File: src/rtl/reg_bus_sequencer.sv
// reg_bus_sequencer: two-requester register-file move/load-immediate sequencer, rev 1.0
// Load-immediate support is compiled in only when REG_SEQ_IMMEDIATE_EN is defined.
`default_nettype none

module reg_bus_sequencer #(
  parameter int DATA_W = 16,
  parameter int ADDR_W = 6
) (
  input  logic              seq_clock,
  input  logic              seq_reset_n,
  input  logic              req_a_valid,
  input  logic [1:0]        req_a_src,
  input  logic [1:0]        req_a_dst,
  input  logic              req_a_imm_sel,
  input  logic [DATA_W-1:0] req_a_imm,
  input  logic              req_b_valid,
  input  logic [1:0]        req_b_src,
  input  logic [1:0]        req_b_dst,
  input  logic              req_b_imm_sel,
  input  logic [DATA_W-1:0] req_b_imm,
  output logic              done_a,
  output logic              done_b,
  output logic [ADDR_W-1:0] reg_addr,
  output logic              reg_in_en,
  output logic              reg_out_en,
  output logic [DATA_W-1:0] reg_wdata,
  input  logic [DATA_W-1:0] reg_rdata,
  output logic              busy
);

  typedef enum logic [1:0] {
    IDLE  = 2'd0,
    READ  = 2'd1,
    WRITE = 2'd2,
    ACK   = 2'd3
  } state_t;

  state_t            state;
  state_t            state_nxt;
  logic              ptr;        // 0 = A has priority, 1 = B has priority
  logic              owner;      // 0 = A granted, 1 = B granted
  logic [1:0]        src_q;
  logic [1:0]        dst_q;
  logic              imm_sel_q;
  logic [DATA_W-1:0] imm_q;
  logic [DATA_W-1:0] temp;

  logic              any_valid;
  logic              grant_b;
  logic [1:0]        sel_src;
  logic [1:0]        sel_dst;
  logic              sel_imm_sel;
  logic [DATA_W-1:0] sel_imm;

  assign any_valid = req_a_valid | req_b_valid;
  assign grant_b   = req_b_valid & (~req_a_valid | ptr);
  assign sel_src   = grant_b ? req_b_src : req_a_src;
  assign sel_dst   = grant_b ? req_b_dst : req_a_dst;

`ifdef REG_SEQ_IMMEDIATE_EN
  assign sel_imm_sel = grant_b ? req_b_imm_sel : req_a_imm_sel;
  assign sel_imm     = grant_b ? req_b_imm : req_a_imm;
`else
  assign sel_imm_sel = 1'b0;
  assign sel_imm     = '0;
  logic unused_imm;
  assign unused_imm = ^{req_a_imm_sel, req_b_imm_sel, req_a_imm, req_b_imm};
`endif

  always_ff @(posedge seq_clock or negedge seq_reset_n) begin
    if (!seq_reset_n) begin
      state     <= IDLE;
      ptr       <= 1'b0;
      owner     <= 1'b0;
      src_q     <= 2'd0;
      dst_q     <= 2'd0;
      imm_sel_q <= 1'b0;
      imm_q     <= '0;
      temp      <= '0;
    end else begin
      state <= state_nxt;
      // Request fields are captured only at grant; later changes are ignored.
      if (state == IDLE && any_valid) begin
        owner     <= grant_b;
        ptr       <= ~grant_b;
        src_q     <= sel_src;
        dst_q     <= sel_dst;
        imm_sel_q <= sel_imm_sel;
        imm_q     <= sel_imm;
      end
      if (state == READ) begin
        temp <= reg_rdata;
      end
    end
  end

  always_comb begin
    state_nxt  = state;
    reg_addr   = '0;
    reg_in_en  = 1'b0;
    reg_out_en = 1'b0;
    reg_wdata  = '0;
    done_a     = 1'b0;
    done_b     = 1'b0;
    busy       = (state != IDLE);
    case (state)
      IDLE: begin
        if (any_valid) begin
          state_nxt = sel_imm_sel ? WRITE : READ;
        end
      end
      READ: begin
        reg_addr   = ADDR_W'(src_q);
        reg_out_en = 1'b1;
        state_nxt  = WRITE;
      end
      WRITE: begin
        reg_addr  = ADDR_W'(dst_q);
        reg_in_en = 1'b1;
        reg_wdata = imm_sel_q ? imm_q : temp;
        state_nxt = ACK;
      end
      ACK: begin
        done_a    = ~owner;
        done_b    = owner;
        state_nxt = IDLE;
      end
      default: state_nxt = IDLE;
    endcase
  end

endmodule

`default_nettype wire

File: config.mk
export PLATFORM = asap7
export DESIGN_NAME = reg_bus_sequencer
export DESIGN_NICKNAME = d
export VERILOG_FILES = /design/src/rtl/reg_bus_sequencer.sv
export SDC_FILE = /design/constraint.sdc
export NUM_CORES = 1
export LEC_CHECK = 0
export BUFFER_PORTS_ARGS = -buffer_cell BUFx4_ASAP7_75t_R
export CORE_UTILIZATION = 44
export CORNER = TC
export DETAILED_ROUTE_END_ITERATION = 8
export HOLD_SLACK_MARGIN = 10.0
export PLACE_DENSITY = 0.81
export SYNTH_ARGS = -nofsm -noshare
export SYNTH_HDL_FRONTEND = slang
export SYNTH_SLANG_ARGS = --single-unit
File: constraint.sdc
# times in ps, capacitances in fF
create_clock -name seq_clock -period 221 [get_ports seq_clock]
set_input_delay 0 -clock seq_clock [delete_from_list [all_inputs] [get_ports seq_clock]]
set_output_delay 0 -clock seq_clock [all_outputs]
set_load 0.5 [all_outputs]
==> run_results.csv, run 1 <==
group,metric,value,unit
route,wl,524,um
place,place_congestion,0.4978,
sta,rsz0062_at_grt,"yes",
critical_path,worstPathRequired,275,ps
finish,area_growth,81.96,%
power_and_ir_drop,ir_drop,9875,uV
sta,worst_slew_pin_slew,101.9,ps
route,wl_m4,47,um
floorplan,pin_count,89,
critical_path,cpPeakStageDelay,70,ps
worst_hold_path,min_path_type,"in2reg",
sta,relSlewSlack,68.17,%
logic_synthesis,synth.yosys.seq_area_share,50.73,%
floorplan,core,39.23,um2
sta,holdWs,16.62,ps
logic_synthesis,synth_area_leader_cell,"DFFASRHQNx1",
sta,finalWorstSetupSlack,-19.47,ps
power_and_ir_drop,p_comb_share,65.0,%
logic_synthesis,synth.area.top_cells,"DFFASRHQNx1 51%, AND3x1 16%, AO21x1 8.8%, INVx1 6.6%, BUFx2 4.1%",
place,dp_cells,251,
route,wl_per_cell,1.569,um
logic_synthesis,synth_cell_type_count,18,
sta,hold_viol,0,
sta,finalCritPeriodShare,108.8,%
finish,design_area,32.63,um2
clocking,htreeDepth,1,
sta,fmaxAchievable,4159,MHz
power_and_ir_drop,clockPowerShare,6.5,%
finish,drive_above_1_share,53.47,%
route,drt_iter0_markers,53,
logic_synthesis,synth_ff_type,"DFFASRHQNx1",
logic_synthesis,synth_area,17.93,um2
status,status,"finished, violations left",
place,hpwl,326.5,um
critical_path,cp_slowest_cell,"DFFASRHQNx1",
finish,fin_nets,351,
place,place_area,25.25,um2
sta,slew_violations,0,
logic_synthesis,synth_compound_area_share,16.18,%
clocking,worstSkewPairLatency,51,ps
global_route,grt_pass1_wl,826,um
sta,fin_crit,240.5,ps
floorplan,start_util,45.71,%
floorplan,rows,23,
floorplan,die_area,70.29,um2
critical_path,critPathBufInv,3,
clocking,cts_made_buffers,3,
route,detail_route.vias_per_cell,5.515,
sta,setup_viol,29,
route,postRouteAntennaNets,0,
sta,fin_tns_setup,-220.9,ps
logic_synthesis,yosys-top-cells-count,"33 x AND3x1, 27 x INVx1, 24 x DFFASRHQNx1",
clocking,cts_buffer_depth,2,
logic_synthesis,synth.most_common_cell,"AND3x1",
route,vias,1842,
worst_hold_path,min-delay-start,"reg_rdata[15]",
critical_path,cp-end-kind,"register",
finish,num_antenna_cells,0,
global_route,grt_overflow,0,
route,wl_m3,282,um
critical_path,critPathMaxFanout,5,
power_and_ir_drop,p_int,0.5585,mW
critical_path,critPathKind,"reg2reg",
critical_path,crit_top_cell,"BUFx6f",
floorplan,die_x,8.384,um
logic_synthesis,ys_ff_latch,24,
critical_path,worstPathCellList,"BUFx3 > BUFx6f > BUFx6f > AND2x4 > OA211x2 > AO222x2",
route,dr.pass1.iters,3,
logic_synthesis,synth_adder_area_share,0,%
critical_path,cp-start-kind,"register",
finish,layoutNonFillerInstCount,334,
critical_path,r2r_start,"state[0]",
global_route,grt_pass1_vias,1796,
sta,fin_skew,5.984,ps
logic_synthesis,syn_area_per_cell,0.1328,um2
clocking,cts_tree,"done",
clocking,cts.sink_count,24,
logic_synthesis,yosys.area.top_type_share,50.73,%
logic_synthesis,yosys_warnings,1,
power_and_ir_drop,p_per_area,26700,nW/um2
logic_synthesis,synth_comb_area_leader,"simple AND/OR/NAND/NOR gates",
flow_run,maxCapViolCount,0,
logic_synthesis,synthCells,135,
logic_synthesis,async_flop_share,100.0,%
place,io_buffers,50,
route,wl_m2,167,um
route,drc,0,
status,violations,"setup timing",
power_and_ir_drop,pwr-share-seq,28.5,%
logic_synthesis,synth-xor-area-share,0,%
power_and_ir_drop,p_leak,27.15,nW
logic_synthesis,synth_simple_gate_area_share,19.84,%
power_and_ir_drop,switching_share,35.89,%
critical_path,startpoint,"state[0]",
floorplan,die_h,8.384,um
clocking,cts_root_buf,"BUFx2",
critical_path,critPathTopFamily,"compound AO/OA/AOI/OAI gates",
power_and_ir_drop,p_total,0.8711,mW
power_and_ir_drop,switchingPower,0.3126,mW
critical_path,cp.arrival,295,ps
clocking,clkTransAtPathRegs,44,ps
global_route,grtUsageTotal,9.510,%
global_route,grt_max_degree,25,
==> routing by layer <==
layer | GRT usage [%] | share of wire [%] | up-vias
M7 | 0 | 0 | -
M6 | 0 | 0 | 0
M5 | 3.844 | 5.2 | 0
M4 | 2.941 | 9.0 | 31
M3 | 21.06 | 54 | 127
M2 | 18.55 | 32 | 968
M1 | - | - | 716
==> state kept, by name (all words and copies together) (netlist names) <==
name	count
dst_q	2
ptr	1
owner	1
state	2
src_q	2
temp	16
==> cells in the final DEF (no fill, tap or decap), types with 11 or more instances in the layout <==
cell type and n:
AND3x1 33, AO21x1 18, BUFx2 66, BUFx3 12
BUFx4 27, BUFx4f 21, BUFx6f 11, DFFASRHQNx1 24
INVx1 25, TIEHIx1 24
==> kinds of logic after synthesis <==
group           after synthesis
compound gates               27
other cells                   2
simple gates                 40
buf+inv                      42
flops                        24
==> worst paths after layout <==
kind	end	cells after the start	slack, ps
worst min register to register	temp[15]	2	69
worst max-delay path	dst_q[1]	6	-19
max in group asynchronous	temp[8]	5	167
worst max register to register	dst_q[1]	6	-19
worst min-delay path	temp[15]	5	17
min in group asynchronous	ptr	5	23
==> what timing repair did <==
| item | 4_1_cts | 5_1_grt |
|---|---|---|
| gates cloned | 0 | 1 |
| hold endpoints to repair | 47 | 3 |
| pin swaps | 15 | 3 |
| setup buffers | 11 | 4 |
| gates resized for setup | 30 | 14 |
| setup endpoints to repair | 22 | 32 |
| hold buffers | 60 | 3 |
==> power by group through the flow <==
| stage | clock network [mW] | registers (mW) | logic (mW) |
|---|---|---|---|
| final | 0.0567 | 0.248 | 0.566 |
| after global routing | 0.0605 | 0.251 | 0.586 |
| after CTS | 0.0563 | 0.249 | 0.522 |
| after detailed placement | 0 | 0.257 | 0.411 |
| after global placement | 0 | 0.256 | 0.401 |
| after floorplan | 0 | 0.249 | 0.285 |
==> cell type report <==
type / count / area (um2)
inverters: 30 / 1.443
clock buffers: 3 / 0.2187
flip-flops and latches: 24 / 9.098
fillers: 160 / 6.605
tie cells: 28 / 1.225
multi-input cells: 67 / 6.517
well taps: 46 / 1.341
clock inverters: 1 / 0.07290
repair buffers: 135 / 12.71
==> through the flow <==
stage	utilization (%)	setup slack (ps)
detailed placement	64.36	9.269
global route	83.17	-25.08
CTS	80.75	-18.32
finish	83.17	-19.47
global placement	64.36	13.84
floorplan	-	32.43
==> worst reg2reg max path: cells and delay by family (launching register included) <==
family                 cells  stage delay (ps)
AO/OA/AOI/OAI              2               88
AND/OR/NAND/NOR            1               20
buffers and inverters      3               66
flip-flops                 1               70
No activity file was read; power rests on OpenSTA's default activity.
==> run 2, diff against run 1 <==
==> config.mk (replaced) <==
export PLATFORM = asap7
export DESIGN_NAME = reg_bus_sequencer
export DESIGN_NICKNAME = d
export VERILOG_FILES = /design/src/rtl/reg_bus_sequencer.sv
export SDC_FILE = /design/constraint.sdc
export NUM_CORES = 1
export LEC_CHECK = 0
export BUFFER_PORTS_ARGS = -buffer_cell BUFx2_ASAP7_75t_R
export CORE_UTILIZATION = 44
export CORNER = TC
export DETAILED_ROUTE_END_ITERATION = 8
export HOLD_SLACK_MARGIN = 5.0
export PLACE_DENSITY = 0.81
export SLEW_MARGIN = 40
export SYNTH_ARGS = -nofsm -noshare
export SYNTH_HDL_FRONTEND = slang
export SYNTH_SLANG_ARGS = --single-unit
==> run_results.csv, run 2 (synthesized netlist as in run 1, its figures left out) <==
group,metric,value,unit
status,status,"finished, violations left",
status,violations,"setup timing",
floorplan,core,39.23,um2
floorplan,pin_count,89,
finish,multiInputGateArea,6.576,um2
flow_run,maxCapViolCount,0,
sta,worst_slew_pin_slew,106.1,ps
sta,holdWs,5.405,ps
power_and_ir_drop,clockPowerShare,6.4,%
finish,design_area,29.82,um2
critical_path,worstPathRequired,269,ps
clocking,cts_made_buffers,3,
route,wl,482,um
critical_path,r2r-end,"src_q[0]",
finish,mostFrequentLayoutCells,"107 x BUFx2, 33 x AND3x1, 27 x INVx1",
global_route,grt_overflow,0,
critical_path,cp-start-kind,"register",
power_and_ir_drop,p_comb_share,61.6,%
place,io_buffers,50,
finish,final_common_cell,"BUFx2",
route,detail_route.vias_per_cell,5.595,
clocking,worstSkewPairLatency,48,ps
critical_path,cp-end-kind,"register",
clocking,cts_tree,"done",
route,drt_iter0_markers,15,
place,dp_cells,253,
route,postRouteAntennaNets,0,
clocking,cts.sink_count,24,
floorplan,die_x,8.384,um
power_and_ir_drop,ir_drop,8826,uV
worst_hold_path,min_path_type,"in2async",
power_and_ir_drop,switchingPower,0.2857,mW
critical_path,critPathMaxFanout,5,
finish,n_fill_cell,209,
finish,seq_area,9.098,um2
sta,fmaxAchievable,4382,MHz
power_and_ir_drop,p_leak,21.89,nW
finish,largest_reg_flops,16,
global_route,grt_pass1_vias,1794,
sta,fin_skew,4.107,ps
sta,finalWorstSetupSlack,-7.211,ps
sta,fin_tns_setup,-69.90,ps
finish,layoutNonFillerInstCount,326,
sta,rsz0062_at_grt,"yes",
power_and_ir_drop,p_per_area,26180,nW/um2
floorplan,die_h,8.384,um
finish,final_util,75.99,%
finish,fin_nets,344,
critical_path,cpPeakStageDelay,71,ps
critical_path,reg2reg_depth,5,
critical_path,worstPathCellList,"BUFx3 > BUFx6f > AND2x4 > OA211x2 > AO222x2",
place,place_area,23.97,um2
clocking,clkTransAtPathRegs,37,ps
place,hpwl,295.6,um
finish,regMostFlops,"temp",
critical_path,startpoint,"state[1]",
critical_path,r2r_start,"state[1]",
critical_path,critPathBufInv,2,
route,wl_m3,252,um
place,pre_cts_ws,10.64,ps
route,drc,0,
route,dr.pass1.iters,3,
power_and_ir_drop,p_total,0.7807,mW
floorplan,start_util,45.71,%
global_route,grtUsageTotal,8.909,%
route,vias,1824,
finish,drive_above_1_share,51.79,%
place,place_congestion,0.4814,
floorplan,rows,23,
sta,relSlewSlack,66.85,%
clocking,htreeDepth,1,
power_and_ir_drop,pwr-share-seq,32.0,%
route,top_layer,"M5",
floorplan,die_area,70.29,um2
power_and_ir_drop,switching_share,36.60,%
global_route,grt_pass1_wl,787,um
route,wl_per_cell,1.479,um
finish,num_antenna_cells,0,
critical_path,reg2reg_slack,-7,ps
sta,hold_viol,0,
critical_path,critPathTopFamily,"compound AO/OA/AOI/OAI gates",
global_route,grt_max_degree,25,
sta,finalCritPeriodShare,103.3,%
critical_path,cp_slowest_cell,"DFFASRHQNx1",
clocking,cts_root_buf,"BUFx2",
power_and_ir_drop,p_int,0.4949,mW
finish,area_growth,66.26,%
critical_path,critPathKind,"reg2reg",
sta,slew_violations,0,
route,wl_m2,153,um
route,wl_m4,52,um
critical_path,cp.arrival,277,ps
sta,fin_crit,228.2,ps
sta,setup_viol,17,
clocking,cts_buffer_depth,2,
run 2: changes by cell type in the layout (fill, tap and decap cells not counted):
cell     change
BUFx4       -27
BUFx12f      -1
BUFx2       +41
BUFx3        +7
BUFx4f      -21
NAND2x1      -1
INVx3        -3
INVx1        +2
BUFx6f       -6
NAND2x2      +1
run 2: routing by layer:
| metal | track usage, % | up-vias |
|---|---|---|
| M7 | 0 | - |
| M6 | 0 | 0 |
| M1 | - | 701 |
| M2 | 16.88 | 964 |
| M5 | 2.710 | 0 |
| M3 | 20.60 | 132 |
| M4 | 3.001 | 27 |
run 2: timing repair:
action / CTS / global route
hold endpoints to repair: 47 / 0
endpoints found under the setup margin: 18 / 28
cloned: 0 / 0
pin swaps: 3 / 1
setup buffers: 11 / 4
hold buffers: 58 / 0
gates resized for setup: 11 / 4
run 2: layout make-up:
type | count | share of cell area [%]
flip-flops and latches | 24 | 30.51
multi-input cells | 67 | 22.05
well taps | 46 | 4.499
repair buffers | 128 | 33.45
tie cells | 28 | 4.108
inverters | 30 | 4.645
clock buffers | 3 | 0.7335
run 2: power groups by stage:
stage	registers (mW)	logic, mW	clock network, mW
2_1_floorplan	0.249	0.285	0
3_3_place_gp	0.256	0.380	0
3_5_place_dp	0.258	0.383	0
4_1_cts	0.249	0.461	0.0516
5_1_grt	0.253	0.501	0.0540
6_report	0.250	0.481	0.0501
run 2: how the worst max path moves through the flow:
stage	slack, ps	to	cells after the start
final	-7	src_q[0]	5
after global routing	-14	reg_wdata[13]	4
after CTS	-6	done_a	4
after detailed placement	11	temp[7]	4
after global placement	13	temp[14]	4
after floorplan	32	temp[10]	4
run 2: worst register-to-register path: stages, from the launching register on:
cell and delay [ps]:
DFFASRHQNx1 71, BUFx3 30, BUFx6f 20, AND2x4 20, OA211x2 44, AO222x2 44
==> run 3, diff against run 2 <==
--- a/config.mk
+++ b/config.mk
@@ -6,11 +6,11 @@
 export NUM_CORES = 1
 export LEC_CHECK = 0
 export BUFFER_PORTS_ARGS = -buffer_cell BUFx2_ASAP7_75t_R
-export CORE_UTILIZATION = 44
+export CORE_UTILIZATION = 47
 export CORNER = TC
 export DETAILED_ROUTE_END_ITERATION = 8
 export HOLD_SLACK_MARGIN = 5.0
-export PLACE_DENSITY = 0.81
+export PLACE_DENSITY = 0.94
 export SLEW_MARGIN = 40
 export SYNTH_ARGS = -nofsm -noshare
 export SYNTH_HDL_FRONTEND = slang
==> constraint.sdc (replaced) <==
# times in ps, capacitances in fF
create_clock -name seq_clock -period 270 [get_ports seq_clock]
set_input_delay 0 -clock seq_clock [delete_from_list [all_inputs] [get_ports seq_clock]]
set_output_delay 0 -clock seq_clock [all_outputs]
set_load 0.5 [all_outputs]
==> run_results.csv, run 3 (synthesized netlist as in run 1, its figures left out) <==
group,metric,value,unit
finish,largest_reg_flops,16,
global_route,grt_max_degree,25,
route,drc,0,
sta,fin_skew,4.175,ps
floorplan,core,36.25,um2
floorplan,pin_count,89,
sta,fin_tns_setup,0,ps
finish,multiInputGateArea,6.459,um2
clocking,cts_made_buffers,3,
critical_path,cp-endpoint,"reg_addr[1]",
finish,num_antenna_cells,0,
sta,slew_violations,0,
finish,mostFrequentLayoutCells,"107 x BUFx2, 33 x AND3x1, 27 x INVx1",
critical_path,startpoint,"state[1]",
critical_path,cp.arrival,251,ps
sta,rsz0062_at_grt,"no",
critical_path,cp-end-kind,"primary output",
finish,seq_area,9.098,um2
critical_path,critPathMaxFanout,19,
worst_hold_path,min_path_type,"in2async",
sta,hold_viol,0,
critical_path,cp-start-kind,"register",
floorplan,start_util,49.48,%
clocking,cts_root_buf,"BUFx2",
clocking,cts_buffer_depth,2,
route,wl,432,um
floorplan,die_area,66.86,um2
global_route,grtUsageTotal,8.320,%
global_route,grt_pass1_wl,707,um
critical_path,worstPathRequired,270,ps
sta,holdWs,5.193,ps
route,wl_m2,127,um
sta,finalCritPeriodShare,92.94,%
route,wl_m4,49,um
sta,setup_viol,0,
route,wl_m3,221,um
route,dr.pass1.iters,4,
clocking,worstSkewPairLatency,47,ps
critical_path,r2r_start,"state[0]",
flow_run,maxCapViolCount,0,
floorplan,rows,22,
status,status,"completed",
power_and_ir_drop,ir_drop,6707,uV
finish,area_growth,55.29,%
route,detail_route.vias_per_cell,5.402,
route,postRouteAntennaNets,0,
sta,worst_slew_pin_slew,104.0,ps
floorplan,die_x,8.177,um
place,io_buffers,50,
finish,fin_nets,326,
power_and_ir_drop,p_per_area,20730,nW/um2
global_route,grt_overflow,0,
clocking,cts.sink_count,24,
finish,final_common_cell,"BUFx2",
sta,relSlewSlack,67.49,%
critical_path,r2r-end,"dst_q[1]",
place,place_congestion,0.4727,
finish,regMostFlops,"temp",
sta,fin_crit,250.9,ps
finish,drive_above_1_share,47.71,%
clocking,clkTransAtPathRegs,38,ps
power_and_ir_drop,p_leak,19.44,nW
critical_path,critPathKind,"reg2out",
critical_path,reg2reg_slack,36,ps
finish,n_fill_cell,185,
place,hpwl,288.8,um
clocking,htreeDepth,1,
route,vias,1653,
global_route,grt_pass1_vias,1648,
route,drt_iter0_markers,50,
clocking,cts_tree,"done",
route,wl_per_cell,1.412,um
critical_path,reg2reg_depth,4,
sta,fmaxAchievable,3985,MHz
floorplan,die_h,8.177,um
## run 3: layout make-up
cell class	instances	share of cell area, %
sequential	24	32.67
clock buffer	3	0.7853
tap	44	4.607
multi-input combinational	67	23.19
timing repair buffer	110	29.32
tie	28	4.398
inverter	30	5.026
## run 3: report_power, final
| part | total (mW) | internal (mW) | switching [mW] |
|---|---|---|---|
| sequential | 0.208 | 0.179 | 0.0292 |
| clock | 0.0407 | 0.0117 | 0.0290 |
| combinational | 0.328 | 0.171 | 0.157 |
| total | 0.577 | 0.362 | 0.216 |
## run 3: critical path, stage by stage, from the launching register on
cell and delay, ps:
DFFASRHQNx1 88, INVx3 35, NAND2x1 38, OAI22x1 18
BUFx2 22
## run 3: repair_timing
action | in CTS | in global routing
setup endpoints to repair | 0 | 2
hold buffers | 54 | 0
resized for setup | 0 | 1
setup buffers | 0 | 0
hold endpoints to repair | 47 | 0
## run 3: through the flow
step | power, mW | std cells | util [%] | setup slack (ps) | cell area (um2)
finish | 0.5773 | 306 | 76.83 | 19.07 | 27.85
global route | 0.6001 | 306 | 76.83 | 7.110 | 27.85
CTS | 0.5743 | 306 | 76.79 | 8.300 | 27.83
detailed placement | 0.5132 | 249 | 65.33 | 58.81 | 23.68
global placement | 0.5073 | 249 | 65.33 | 60.39 | 23.68
floorplan | 0.4371 | 161 | - | 81.43 | 19.07
## run 3: worst min-delay path by stage
stage               slack, ps    startpoint  endpoint
global placement           19   seq_reset_n   temp[5]
global route                6  req_a_src[1]  src_q[1]
detailed placement         20   seq_reset_n   temp[7]
floorplan                 -21   seq_reset_n  dst_q[0]
finish                      5   seq_reset_n   temp[6]
CTS                         6  req_a_dst[1]  dst_q[1]
## run 3: per-layer routing
metal,part of all wire (%),vias to the layer above,GRT usage (%)
M7,0,-,0
M6,0,0,0
M5,7.6,0,4.029
M4,11,39,3.158
M3,51,124,18.61
M2,29,825,14.83
M1,-,665,-
